===== config.mk =====
export PLATFORM = ihp-sg13g2
export DESIGN_NAME = mips_mmio_uart_tx
export DESIGN_NICKNAME = d
export VERILOG_FILES = /design/src/rtl/mips_mmio_uart_tx.sv
export SDC_FILE = /design/constraint.sdc
export NUM_CORES = 1
export LEC_CHECK = 0
export ABC_AREA = 1
export BUFFER_PORTS_ARGS = -buffer_cell sg13g2_buf_4
export CAP_MARGIN = 20
export CORE_ASPECT_RATIO = 1.4
export CORE_MARGIN = 20
export CORE_UTILIZATION = 56
export DETAILED_ROUTE_END_ITERATION = 16
export PLACE_DENSITY_LB_ADDON = 0.15
export SETUP_SLACK_MARGIN = 0.3
export SYNTH_ARGS = -nofsm -noshare
export SYNTH_HDL_FRONTEND = slang
export SYNTH_SLANG_ARGS = --single-unit

===== constraint.sdc =====
create_clock -name clk -period 2.2 [get_ports clk]
set_clock_uncertainty 0.2 [all_clocks]
set_input_delay 0.33 -clock clk [delete_from_list [all_inputs] [get_ports clk]]
set_output_delay 0.33 -clock clk [all_outputs]
set_load 0.05 [all_outputs]

===== src/rtl/mips_mmio_uart_tx.sv =====
// rtl/mips_mmio_uart_tx.sv - memory-mapped 8N1 UART transmitter with TX FIFO
//
// Snoops the CPU data bus and claims three words at BASE_ADDR:
//   +0x0 TXDATA  write pushes wr_data[7:0] into the TX FIFO, reads 0
//   +0x4 STATUS  {20'b0, level[11:4], overflow[3], empty[2], full[1], busy[0]}
//                write with bit3=1 clears overflow
//   +0x8 CTRL    bit0 enable, bit1 parity enable (parity build only)
//
// Optional feature macro: MMIO_UART_PARITY_EN (adds an even-parity bit, 8E1).
//
// Ports:
//   clk          system clock, all state on posedge
//   rst          asynchronous active-high reset
//   mem_addr     CPU bus byte address (bits [1:0] ignored)
//   mem_wr_data  CPU bus write data
//   mem_wr_ena   CPU bus write strobe, one cycle per store
//   mmio_hit     combinational: address falls inside the register window
//   mmio_rd_data registered read data, 1-cycle latency
//   uart_tx      serial line, idle high
//   tx_busy      frame on the line or FIFO non-empty
module mips_mmio_uart_tx #(
  parameter logic [31:0] BASE_ADDR    = 32'h3000_0000,
  parameter int          CLKS_PER_BIT = 868,
  parameter int          FIFO_DEPTH   = 8
) (
  input  logic        clk,
  input  logic        rst,
  input  logic [31:0] mem_addr,
  input  logic [31:0] mem_wr_data,
  input  logic        mem_wr_ena,
  output logic        mmio_hit,
  output logic [31:0] mmio_rd_data,
  output logic        uart_tx,
  output logic        tx_busy
);

  localparam int AW = $clog2(FIFO_DEPTH);
  localparam int CW = (CLKS_PER_BIT > 1) ? $clog2(CLKS_PER_BIT) : 1;
  localparam logic [CW-1:0] BAUD_MAX = CW'(CLKS_PER_BIT - 1);
  localparam logic [AW:0]   DEPTH    = (AW + 1)'(FIFO_DEPTH);

`ifdef MMIO_UART_PARITY_EN
  typedef enum logic [2:0] {IDLE, START, DATA, PARITY, STOP} state_t;
`else
  typedef enum logic [1:0] {IDLE, START, DATA, STOP} state_t;
`endif

  state_t         state;
  logic [CW-1:0]  baud_cnt;
  logic [2:0]     bit_idx;
  logic [7:0]     shift;

  logic [7:0]     fifo_mem [FIFO_DEPTH];
  logic [AW-1:0]  wr_ptr;
  logic [AW-1:0]  rd_ptr;
  logic [AW:0]    level;
  logic           empty;
  logic           full;

  logic           enable;
  logic           overflow;
  logic           parity_en_rd;

  logic [29:0]    word_off;
  logic           wr_hit;
  logic           push_req;
  logic           push;
  logic           pop;
  logic           baud_done;
  logic [31:0]    rd_mux;

  logic           unused_bits;
  assign unused_bits = ^{mem_addr[1:0], mem_wr_data[31:8]};

  // Unsigned word offset: addresses below the base wrap to huge values and miss.
  assign word_off = mem_addr[31:2] - BASE_ADDR[31:2];
  assign mmio_hit = (word_off < 30'd3);
  assign wr_hit   = mem_wr_ena & mmio_hit;

  assign empty     = (level == '0);
  assign full      = (level == DEPTH);
  assign pop       = (state == IDLE) & enable & ~empty;
  assign push_req  = wr_hit & (word_off[1:0] == 2'd0);
  // A push into a full FIFO still fits when the FSM frees a slot this cycle.
  assign push      = push_req & (~full | pop);
  assign tx_busy   = (state != IDLE) | ~empty;
  assign baud_done = (baud_cnt == BAUD_MAX);

  always_ff @(posedge clk) begin
    if (push) fifo_mem[wr_ptr] <= mem_wr_data[7:0];
  end

  always_ff @(posedge clk or posedge rst) begin
    if (rst) begin
      wr_ptr <= '0;
      rd_ptr <= '0;
      level  <= '0;
    end else begin
      if (push) wr_ptr <= wr_ptr + 1'b1;
      if (pop)  rd_ptr <= rd_ptr + 1'b1;
      case ({push, pop})
        2'b10:   level <= level + 1'b1;
        2'b01:   level <= level - 1'b1;
        default: level <= level;
      endcase
    end
  end

`ifdef MMIO_UART_PARITY_EN
  logic parity_en;
  logic parity_bit;
  assign parity_en_rd = parity_en;
`else
  assign parity_en_rd = 1'b0;
`endif

  always_comb begin
    rd_mux = '0;
    case (word_off[1:0])
      2'd1:    rd_mux = {20'b0, 8'(level), overflow, empty, full, tx_busy};
      2'd2:    rd_mux = {30'b0, parity_en_rd, enable};
      default: rd_mux = '0;
    endcase
  end

  always_ff @(posedge clk or posedge rst) begin
    if (rst) begin
      enable       <= 1'b0;
      overflow     <= 1'b0;
      mmio_rd_data <= '0;
`ifdef MMIO_UART_PARITY_EN
      parity_en    <= 1'b0;
`endif
    end else begin
      mmio_rd_data <= mmio_hit ? rd_mux : '0;
      if (push_req & full & ~pop) begin
        overflow <= 1'b1;
      end else if (wr_hit && word_off[1:0] == 2'd1 && mem_wr_data[3]) begin
        overflow <= 1'b0;
      end
      if (wr_hit && word_off[1:0] == 2'd2) begin
        enable    <= mem_wr_data[0];
`ifdef MMIO_UART_PARITY_EN
        parity_en <= mem_wr_data[1];
`endif
      end
    end
  end

  // Serialiser; uart_tx is registered alongside the state so the line never glitches.
  always_ff @(posedge clk or posedge rst) begin
    if (rst) begin
      state      <= IDLE;
      uart_tx    <= 1'b1;
      baud_cnt   <= '0;
      bit_idx    <= '0;
      shift      <= '0;
`ifdef MMIO_UART_PARITY_EN
      parity_bit <= 1'b0;
`endif
    end else begin
      case (state)
        IDLE: begin
          baud_cnt <= '0;
          if (pop) begin
            state      <= START;
            uart_tx    <= 1'b0;
            shift      <= fifo_mem[rd_ptr];
`ifdef MMIO_UART_PARITY_EN
            parity_bit <= ^fifo_mem[rd_ptr];
`endif
          end
        end
        START: begin
          if (baud_done) begin
            state    <= DATA;
            uart_tx  <= shift[0];
            baud_cnt <= '0;
            bit_idx  <= '0;
          end else begin
            baud_cnt <= baud_cnt + 1'b1;
          end
        end
        DATA: begin
          if (baud_done) begin
            baud_cnt <= '0;
            if (bit_idx == 3'd7) begin
`ifdef MMIO_UART_PARITY_EN
              if (parity_en) begin
                state   <= PARITY;
                uart_tx <= parity_bit;
              end else begin
                state   <= STOP;
                uart_tx <= 1'b1;
              end
`else
              state   <= STOP;
              uart_tx <= 1'b1;
`endif
            end else begin
              shift   <= {1'b0, shift[7:1]};
              uart_tx <= shift[1];
              bit_idx <= bit_idx + 1'b1;
            end
          end else begin
            baud_cnt <= baud_cnt + 1'b1;
          end
        end
`ifdef MMIO_UART_PARITY_EN
        PARITY: begin
          if (baud_done) begin
            state    <= STOP;
            uart_tx  <= 1'b1;
            baud_cnt <= '0;
          end else begin
            baud_cnt <= baud_cnt + 1'b1;
          end
        end
`endif
        STOP: begin
          if (baud_done) begin
            state    <= IDLE;
            uart_tx  <= 1'b1;
            baud_cnt <= '0;
          end else begin
            baud_cnt <= baud_cnt + 1'b1;
          end
        end
        default: begin
          state   <= IDLE;
          uart_tx <= 1'b1;
        end
      endcase
    end
  end

endmodule


==> results of run 1 <==
[power by group]
group / switching [mW] / internal, mW / total [mW]
clock network: 0.543 / 1.09 / 1.64
logic: 0.0919 / 0.0405 / 0.133
registers: 0.00000000436 / 2.65 / 2.65
[flip-flops by register name (all words and copies together), names as in the netlist]
name,count
fifo_mem,64
baud_cnt,10
mmio_rd_data,8
shift,8
level,4
bit_idx,3
rd_ptr,3
wr_ptr,3
state,2
enable,1
overflow,1
uart_tx,1
[cells by family after synthesis]
| kind of cell | Yosys count | synth area share, % |
|---|---|---|
| compound gates | 125 | 11.9 |
| simple gates | 283 | 24.5 |
| xor+xnor | 9 | 1.34 |
| other cells | 2 | 0.149 |
| flops | 108 | 54.3 |
| buf+inv | 103 | 7.82 |
[metal layers]
layer   global-route usage (%)  vias up
Metal2                    24.4     1997
Metal1                       -     2341
Metal3                    10.4      144
Metal4                   0.601        0
Metal5                       0        -
[area by class of cell]
class / instances / area (µm²)
Clock buffer: 17 / 749
Clock inverter: 4 / 21.8
Fill cell: 787 / 4960
Inverter: 57 / 330
Multi-Input combinational cell: 417 / 3680
Sequential cell: 108 / 5290
Tie cell: 88 / 639
Timing Repair Buffer: 97 / 1090
[cells in the mapped netlist, types with 3 or more instances]
library cell and n:
buf_4 6, dfrbpq_1 108, buf_2 3, a21oi_1 22, o21ai_1 93, nor3_1 10
nor2_2 21, nand2b_1 28, nand2_2 16, nand2_1 114, a22oi_1 8, inv_4 3
nor2_1 39, nand3_1 38, nor2b_1 5, buf_1 34, xnor2_1 8, buf_8 3
nand4_1 7, inv_1 52
[worst paths after layout]
check                                        to  slack [ns]   startpoint  depth (start not counted)
worst max-delay path             fifo_mem[7][7]        0.44     level[0]                         14
worst min-delay path            mmio_rd_data[0]        0.03  mem_addr[3]                          3
worst max register to register   fifo_mem[7][7]        0.44     level[0]                         14
worst min register to register  mmio_rd_data[3]        0.08     overflow                          1
max in group asynchronous              shift[3]        1.19          rst                          4
min in group asynchronous           baud_cnt[0]        0.12          rst                          2
[worst max-delay path: cells and delay by family, from the launching register on]
family | cells | cell delay, ns
flip-flops | 1 | 0.22
AND/OR/NAND/NOR | 7 | 0.64
buffers and inverters | 6 | 0.48
AO/OA/AOI/OAI | 1 | 0.11
[per-stage QoR]
stage               utilization [%]  worst slack [ns]
floorplan                         -             0.479
global placement               65.5             0.135
detailed placement             65.5             0.105
CTS                            70.1             0.327
global route                   70.4             0.305
finish                         70.4             0.442
[repair_timing]
item	CTS	global route
resized for setup	0	2
setup buffers	0	6
setup endpoints to repair	0	40
==> key figures, run 1 <==
Yosys
  • Seq/Total Area, Yosys: 54.3%
  • Synth Flop Type: dfrbpq_1
  • Yosys cell types: 30
  • Mapped cell area: 9740 µm²
  • Mapped Cells: 630
  • Synth top area share: 54.3%
  • Synth Warn #: 1
  • Top cells by area, synth: dfrbpq_1, o21ai_1, nand2_1
  • Yosys top cell by area: dfrbpq_1
  • Syn avg cell area: 15.5 µm²
  • Post-synthesis register bit count: 108

CTS
  • Insertion delay to the later sink of the worst-skew pair: 0.30 ns
  • Clock buffer depth: 2
  • Worst-path clk slew: 0.03 ns
  • TritonCTS buffer count: 17
  • CTS Sinks: 108
  • CTS Root Cell: buf_8
  • CTS tree: built
  • H-tree Lvls: 4
  • Hold-fix buffers, CTS: 0

Floorplanning
  • # Taps: 0
  • Core ar.: 16,800 µm²
  • # rows: 40
  • Die area: 29,700 µm²
  • Die width: 151 µm
  • Starting Density: 58.1%
  • # IOs: 102
  • Chip height: 196 µm

Routing
  • Drt first pass iters: 4
  • Final WL: 18.1 mm
  • DRT iter0 DRCs: 245
  • Top sig layer: Metal4
  • DR DRC count: 0
  • ANT nets after route: 0
  • Routed vias/inst: 5.69
  • Routed vias: 4,482
  • Metal2 WL: 10.7 mm
  • Routed Metal3 length: 6.38 mm
  • WL Metal4: 1.09 mm
  • Wire per inst: 23.0 µm

Setup path
  • Startpoint types: flop
  • CP max stage delay: 0.22 ns
  • CP max-delay cell: dfrbpq_2
  • Worst-path fanout max: 8
  • Required time of the critical path: 2.16 ns
  • Worst path cell trace: nor3_1 > inv_1 > nor2_2 > inv_1 > nand3_1 > inv_4 > nor2_2 > nor2_2 > inv_4 > nor2_2 > nand3_1 > buf_1 > buf_2 > o21ai_1
  • Worst path arrival time: 1.72 ns
  • Crit. End Element: flop
  • CP Class: flop to flop
  • Worst path most repeated cell: nor2_2

Timing
  • Fin. Hold Viols: 0
  • Post-route minimum period: 1.76 ns
  • RSZ-0062 raised after global routing: no
  • WHS: 0.0255 ns
  • Final period util: 79.9%
  • Slew HR: 89.4%
  • FMAX: 0.569 GHz
  • Pins Over Slew Limit: 0
  • Max-fanout violation count: 1
  • Final setup vio count: 0
  • Fin Setup TNS: 0 ns
  • Worst Tran Pin Value: 0.267 ns

Cells and area
  • Most frequent cells in the layout: nand2_1, dfrbpq_1, o21ai_1
  • Area grow syn2layout: 21.2%
  • Finished Layout Cells: 788
  • Nets: 853
  • Most common cell after layout, fill and taps aside: nand2_1
  • Proportion of layout cells with a drive suffix above 1: 15.4%
  • Antenna diode count: 0
  • Final Instance Area: 11,800 µm²

Pwr
  • Pwr dens: 374 nW/µm²
  • Peak supply drop: 0.0157 V
  • Total chip power: 4.42 mW
  • Pleak: 382 nW

Placed design
  • Port buffer count: 51
  • Dpl hpwl: 13.9 mm
  • Placed cells: 761
  • Area after DPL: 11,000 µm²
  • Final GP Congestion: 0.530

Global route
  • Global-route wire length before repair: 28.5 mm
  • Vias in the first global route: 4,397
  • GRT overflow: 0
  • Initial antenna violation count: 0
  • Gr usage total: 8.38%
  • Pin count of the biggest net entering global routing: 17

Outcome
  • Status: complete, but fails checks
  • Violated checks: fanout limit

Job
  • Max-cap viol count: 0

Hold path
  • Hold Path Class: primary input to flop
(Power assumes the default switching activity.)
==> inputs of run 2 (changes only) <==
- CORE_UTILIZATION: 56 -> 51
- clock period: 2.2 -> 1.6 ns (I/O delays scaled with it)
==> key figures, run 2 (same netlist as run 1, synthesis figures left out) <==
Global route
  • GRT overflow: 0 (unchanged)
  • Gr usage total: 7.78% (was 8.38%)
  • Vias in the first global route: 4,560 (was 4,397)
  • Initial antenna violation count: 0 (unchanged)
  • Pin count of the biggest net entering global routing: 17 (unchanged)
  • Global-route wire length before repair: 28.5 mm (about the same)

Cells and area
  • Largest Register: fifo_mem (unchanged)
  • Nets: 930 (was 853)
  • Area grow syn2layout: 34.1% (was 21.2%)
  • Proportion of layout cells with a drive suffix above 1: 24.2% (was 15.4%)
  • Max reg flops: 64 (unchanged)
  • Most common cell after layout, fill and taps aside: dfrbpq_1 (was nand2_1)
  • Top Registers: fifo_mem (64), baud_cnt (10) (unchanged)
  • Antenna diode count: 0 (unchanged)
  • Most frequent cells in the layout: dfrbpq_1, nand2_1, o21ai_1 (was nand2_1, dfrbpq_1, o21ai_1)

Floorplanning
  • Chip height: 204 µm (was 196 µm)
  • # rows: 42 (was 40)
  • # Taps: 0 (unchanged)
  • Starting Density: 52.6% (was 58.1%)
  • Die width: 157 µm (was 151 µm)
  • # IOs: 102 (unchanged)
  • Core ar.: 18,500 µm² (was 16,800 µm²)
  • Die area: 31,900 µm² (was 29,700 µm²)

Setup path
  • CP Class: flop to flop (unchanged)
  • Worst path arrival time: 1.63 ns (was 1.72 ns)
  • Worst-path fanout max: 5 (was 8)
  • Required time of the critical path: 1.59 ns (was 2.16 ns)
  • Crit. End Element: flop (unchanged)
  • Startpoint types: flop (unchanged)
  • Worst r2r src: level[2] (was level[0])
  • Critical path origin: level[2] (was level[0])

Routing
  • DR DRC count: 0 (unchanged)
  • Drt first pass iters: 5 (was 4)
  • Routed vias/inst: 5.36 (was 5.69)
  • Wire per inst: 21.6 µm (was 23.0 µm)
  • Routed vias: 4,640 (was 4,482)
  • ANT nets after route: 0 (unchanged)
  • DRT iter0 DRCs: 229 (was 245)
  • Final WL: 18.6 mm (was 18.1 mm)

CTS
  • H-tree Lvls: 4 (unchanged)
  • CTS Sinks: 108 (unchanged)
  • TritonCTS buffer count: 17 (unchanged)
  • Clock buffer depth: 2 (unchanged)
  • Insertion delay to the later sink of the worst-skew pair: 0.30 ns (about the same)
  • CTS Root Cell: buf_8 (unchanged)
  • CTS tree: built (unchanged)
  • Worst-path clk slew: 0.03 ns (about the same)

Placed design
  • Worst Setup Slack post-DPL: -0.189 ns (was 0.105 ns)
  • Final GP Congestion: 0.503 (was 0.530)
  • Port buffer count: 51 (unchanged)
  • Dpl hpwl: 13.7 mm (was 13.9 mm)

Timing
  • Post-route minimum period: 1.65 ns (was 1.76 ns)
  • Fin. Hold Viols: 1 (was 0)
  • FMAX: 0.607 GHz (was 0.569 GHz)
  • Worst Tran Pin Value: 0.239 ns (was 0.267 ns)
  • Slew HR: 90.5% (was 89.4%)
  • Setup ws final: -0.0486 ns (was 0.442 ns)
  • Fin Setup TNS: -0.111 ns (was 0 ns)
  • WHS: -0.0117 ns (was 0.0255 ns)
  • Max-fanout violation count: 1 (unchanged)
  • Pins Over Slew Limit: 0 (unchanged)
  • Final period util: 103% (was 79.9%)
  • RSZ-0062 raised after global routing: yes (was no)
  • Final setup vio count: 4 (was 0)

Pwr
  • Total chip power: 6.10 mW (was 4.42 mW)
  • Pleak: 432 nW (was 382 nW)
  • Pwr dens: 467 nW/µm² (was 374 nW/µm²)
  • Peak supply drop: 0.00520 V (was 0.0157 V)

Hold path
  • Hold Path Class: primary input to flop (unchanged)
  • Worst hold start: mem_wr_ena (was mem_addr[3])

Outcome
  • Status: complete, but fails checks (unchanged)
  • Violated checks: hold timing, fanout limit, setup timing (was fanout limit)

Job
  • Max-cap viol count: 0 (unchanged)
[run 2: stage by stage]
step | util, % | cell area (µm²) | std cells
2_1_floorplan | - | 10400 | 716
3_3_place_gp | 61.2 | 11300 | 787
3_5_place_dp | 61.2 | 11300 | 787
4_1_cts | 68.2 | 12600 | 844
5_1_grt | 70.5 | 13100 | 865
6_report | 70.5 | 13100 | 865
[run 2: path summary, 6_finish.rpt]
path	end	depth (start not counted)	slack [ns]
worst max-delay path	level[3]	17	-0.05
worst max register to register	level[3]	17	-0.05
worst min register to register	mmio_rd_data[3]	1	0.08
min in group asynchronous	baud_cnt[0]	3	0.37
max in group asynchronous	rd_ptr[2]	5	0.45
worst min-delay path	enable	3	-0.01
[run 2: worst max-delay path: stages (launching register included)]
cell and delay [ns]:
dfrbpq_2 0.19, nor3_2 0.14, inv_2 0.06, nor2_2 0.08
inv_2 0.04, nand3_1 0.09, inv_4 0.04, buf_1 0.08
buf_8 0.08, buf_8 0.07, nand2_2 0.06, nand2_2 0.07
a21oi_2 0.10, nand2_2 0.07, nand2_2 0.04, nand2_1 0.05
nand2_1 0.04, nand2_1 0.04
[run 2: per-layer routing]
layer	wire length, µm	up-vias	track usage [%]
Metal4	710	2	0.112
Metal2	11200	2044	22.0
Metal1	-	2493	-
Metal5	16	-	0
Metal3	6670	101	10.3
[run 2: final cells by class]
cell class	instances	area, µm²
repair buffers	174	2140
flip-flops and latches	108	5300
clock buffers	17	749
inverters	57	348
tie cells	88	639
clock inverters	4	21.8
fillers	878	5460
multi-input cells	417	3860
[run 2: power by group]
part	internal, mW	total [mW]	switching (mW)
logic	0.0674	0.198	0.130
clock network	1.50	2.25	0.750
registers	3.65	3.65	0.00000000518
total	5.22	6.10	0.880
[run 2: timing repair]
item	CTS	global route
endpoints found under the setup margin	89	102
setup buffers	31	22
resized for setup	44	48
pin swaps	19	25
hold endpoints to repair	4	0
hold buffers	5	0
==> inputs of run 3 (changes only) <==
- ABC_AREA: 1 -> unset
==> key figures, run 3 <==
Yosys
  • Simple logic cell fraction of the synthesized area: 12.6% (was 24.5%)
  • Most common cell in the netlist: dfrbpq_1 (was nand2_1)
  • Combinational family with the most area after synthesis: multiplexers (was simple AND/OR/NAND/NOR gates)
  • Post-synthesis xor/xnor area fraction: 2.95% (was 1.34%)
  • Commonest cells post-synth: dfrbpq_1, mux2_1, buf_1, nor2_1, a21oi_1 (was nand2_1, dfrbpq_1, o21ai_1, inv_1, nor2_1)
  • Post-synthesis register bit count: 108 (unchanged)
  • Compound-cell area share of the yosys netlist: 3.19% (was 11.9%)
  • Yosys top cell by area: dfrbpq_1 (unchanged)
  • Synth top area share: 53.8% (was 54.3%)
  • Post-synthesis mux area share: 20.2% (was 0%)
  • Mapped cell area: 9840 µm² (was 9740 µm²)
  • Synth Warn #: 1 (unchanged)
  • Syn avg cell area: 22.1 µm² (was 15.5 µm²)
  • Top cells by area, synth: dfrbpq_1, mux2_1, mux4_1 (was dfrbpq_1, o21ai_1, nand2_1)
  • Yosys cell types: 33 (was 30)
  • Mapped Cells: 446 (was 630)
  • Seq/Total Area, Yosys: 53.8% (was 54.3%)
  • Synth Flop Type: dfrbpq_1 (unchanged)

Setup path
  • Worst path arrival time: 1.03 ns (was 1.63 ns)
  • Crit. End Element: output pin (was flop)
  • CP Class: flop to output pin (was flop to flop)
  • Required time of the critical path: 1.16 ns (was 1.59 ns)
  • Worst-path fanout max: 2 (was 5)
  • Startpoint types: flop (unchanged)

Routing
  • DR DRC count: 0 (unchanged)
  • Routed vias/inst: 5.86 (was 5.36)
  • Wire per inst: 27.1 µm (was 21.6 µm)
  • Routed Metal3 length: 6.55 mm (was 6.67 mm)
  • ANT nets after route: 0 (unchanged)
  • Final WL: 17.2 mm (was 18.6 mm)
  • Drt first pass iters: 4 (was 5)
  • Routed vias: 3,726 (was 4,640)
  • WL Metal4: 408 µm (was 710 µm)
  • Metal2 WL: 10.3 mm (was 11.2 mm)
  • DRT iter0 DRCs: 168 (was 229)

Global route
  • Global-route wire length before repair: 25.9 mm (was 28.5 mm)
  • Initial antenna violation count: 0 (unchanged)
  • Vias in the first global route: 3,839 (was 4,560)
  • GRT overflow: 0 (unchanged)
  • Pin count of the biggest net entering global routing: 17 (unchanged)
  • Gr usage total: 7.20% (was 7.78%)

Timing
  • RSZ-0062 raised after global routing: yes (unchanged)
  • Fin. Hold Viols: 0 (was 1)
  • Max-fanout violation count: 1 (unchanged)
  • Final setup vio count: 0 (was 4)
  • Worst Tran Pin Value: 0.231 ns (was 0.239 ns)
  • Setup ws final: 0.125 ns (was -0.0486 ns)
  • Slew HR: 90.8% (was 90.5%)
  • Post-route minimum period: 1.47 ns (was 1.65 ns)
  • Final period util: 92.2% (was 103%)
  • Fin Setup TNS: 0 ns (was -0.111 ns)
  • WHS: 0.0222 ns (was -0.0117 ns)
  • FMAX: 0.678 GHz (was 0.607 GHz)
  • Pins Over Slew Limit: 0 (unchanged)

Outcome
  • Violated checks: fanout limit (was hold timing, fanout limit, setup timing)
  • Status: complete, but fails checks (unchanged)

CTS
  • Insertion delay to the later sink of the worst-skew pair: 0.29 ns (was 0.30 ns)
  • TritonCTS buffer count: 17 (unchanged)
  • CTS Root Cell: buf_8 (unchanged)
  • CTS Sinks: 108 (unchanged)
  • Worst-path clk slew: 0.03 ns (about the same)
  • Clock buffer depth: 2 (unchanged)
  • H-tree Lvls: 4 (unchanged)
  • CTS tree: built (unchanged)

Pwr
  • Sw Ratio: 14.2% (was 14.4%)
  • NetSw: 867 µW (was 880 µW)
  • Peak supply drop: 0.0145 V (was 0.00520 V)
  • P_int: 5.22 mW (about the same)
  • Pleak: 478 nW (was 432 nW)
  • Clock power frac: 36.9% (was 37.0%)
  • Register share of total power: 59.9% (was 59.8%)
  • Comb pwr share: 3.2% (about the same)
  • Pwr dens: 485 nW/µm² (was 467 nW/µm²)
  • Total chip power: 6.09 mW (was 6.10 mW)

Placed design
  • Area after DPL: 11,100 µm² (was 11,300 µm²)
  • Port buffer count: 51 (unchanged)
  • Dpl hpwl: 12.6 mm (was 13.7 mm)
  • Final GP Congestion: 0.493 (was 0.503)
  • Worst Setup Slack post-DPL: -0.0994 ns (was -0.189 ns)

Cells and area
  • Max reg flops: 64 (unchanged)
  • Area grow syn2layout: 27.6% (was 34.1%)
  • Most common cell after layout, fill and taps aside: dfrbpq_1 (unchanged)
  • Top Registers: fifo_mem (64), baud_cnt (10) (unchanged)
  • Largest Register: fifo_mem (unchanged)
  • Most frequent cells in the layout: dfrbpq_1, mux2_1, tiehi (was dfrbpq_1, nand2_1, o21ai_1)
  • Proportion of layout cells with a drive suffix above 1: 22.5% (was 24.2%)
  • Antenna diode count: 0 (unchanged)
  • Nets: 701 (was 930)
  • Final Instance Area: 12,600 µm² (was 13,100 µm²)

Hold path
  • Hold Path Class: primary input to flop (unchanged)

Floorplanning
  • Starting Density: 52.9% (was 52.6%)
  • # Taps: 0 (unchanged)
  • # IOs: 102 (unchanged)
  • Core ar.: 18,600 µm² (was 18,500 µm²)
  • Die width: 157 µm (about the same)
  • Die area: 32,200 µm² (was 31,900 µm²)
  • # rows: 42 (unchanged)
  • Chip height: 204 µm (about the same)

Job
  • Max-cap viol count: 0 (unchanged)
run 3: changes by cell type in the layout (fill, tap and decap cells not counted), sizes merged, moves of 9 or more:
cell	before	now
nand3	38	6
nand2	130	13
nor2	60	27
buf	187	153
nand2b	28	6
nor4	2	16
mux4	0	16
and2	1	14
o21ai	93	10
inv	61	12
mux2	0	76
nor2b	5	14
run 3: area by class of cell:
class                           instances  area [µm²]
Fill cell                             804        6040
Tie cell                               88         639
Clock inverter                          4        21.8
Clock buffer                           17         749
Timing Repair Buffer                  146        1850
Inverter                                8        45.4
Sequential cell                       108        5310
Multi-Input combinational cell        265        3940
run 3: worst max-delay path, cell delays in order, from the launching register on:
cell and delay [ns]:
dfrbpq_2 0.18, buf_2 0.08, nor4_2 0.18, buf_2 0.13, nand2_2 0.07, buf_8 0.10
run 3: worst paths after layout:
kind                            start              end  slack (ns)  depth (start not counted)
min in group asynchronous         rst         state[0]        0.38                          3
setup reg to reg             level[2]         level[1]        0.18                          9
hold / removal             mem_wr_ena           enable        0.02                          3
hold reg to reg              overflow  mmio_rd_data[3]        0.07                          1
setup / recovery             level[2]          tx_busy        0.13                          5
max in group asynchronous         rst  mmio_rd_data[2]        0.42                          5
run 3: cells by family after synthesis:
logic type	count (synthesis)
other	2
AOI/OAI and AO/OA	33
muxes	92
xor gates and xnor gates	20
and+or+nand+nor	120
DFF	108
buffers and inverters	71
run 3: stage by stage:
| step | utilization (%) | cells |
|---|---|---|
| after floorplan | - | 532 |
| after global placement | 59.5 | 567 |
| after detailed placement | 59.5 | 567 |
| after CTS | 66.5 | 620 |
| after global routing | 67.5 | 636 |
| final | 67.5 | 636 |
run 3: power by group through the flow:
stage | registers, mW | clock network, mW | logic [mW]
2_1_floorplan | 3.68 | 0 | 0.112
3_3_place_gp | 3.68 | 0 | 0.166
3_5_place_dp | 3.68 | 0 | 0.170
4_1_cts | 3.64 | 2.28 | 0.190
5_1_grt | 3.64 | 2.38 | 0.211
6_report | 3.64 | 2.25 | 0.196
run 3: metal layers:
layer | track usage, % | vias to the layer above | part of all wire [%]
Metal4 | 0.0418 | 2 | 2.4
Metal1 | - | 1928 | -
Metal5 | 0 | - | 0.058
Metal3 | 10.0 | 89 | 38
Metal2 | 19.7 | 1707 | 60
run 3: timing repair:
item / 4_1_cts / 5_1_grt
pin swaps: 14 / 17
setup buffers: 22 / 16
hold endpoints to repair: 52 / 0
gates resized for setup: 41 / 17
hold buffers: 10 / 0
setup endpoints to repair: 82 / 99
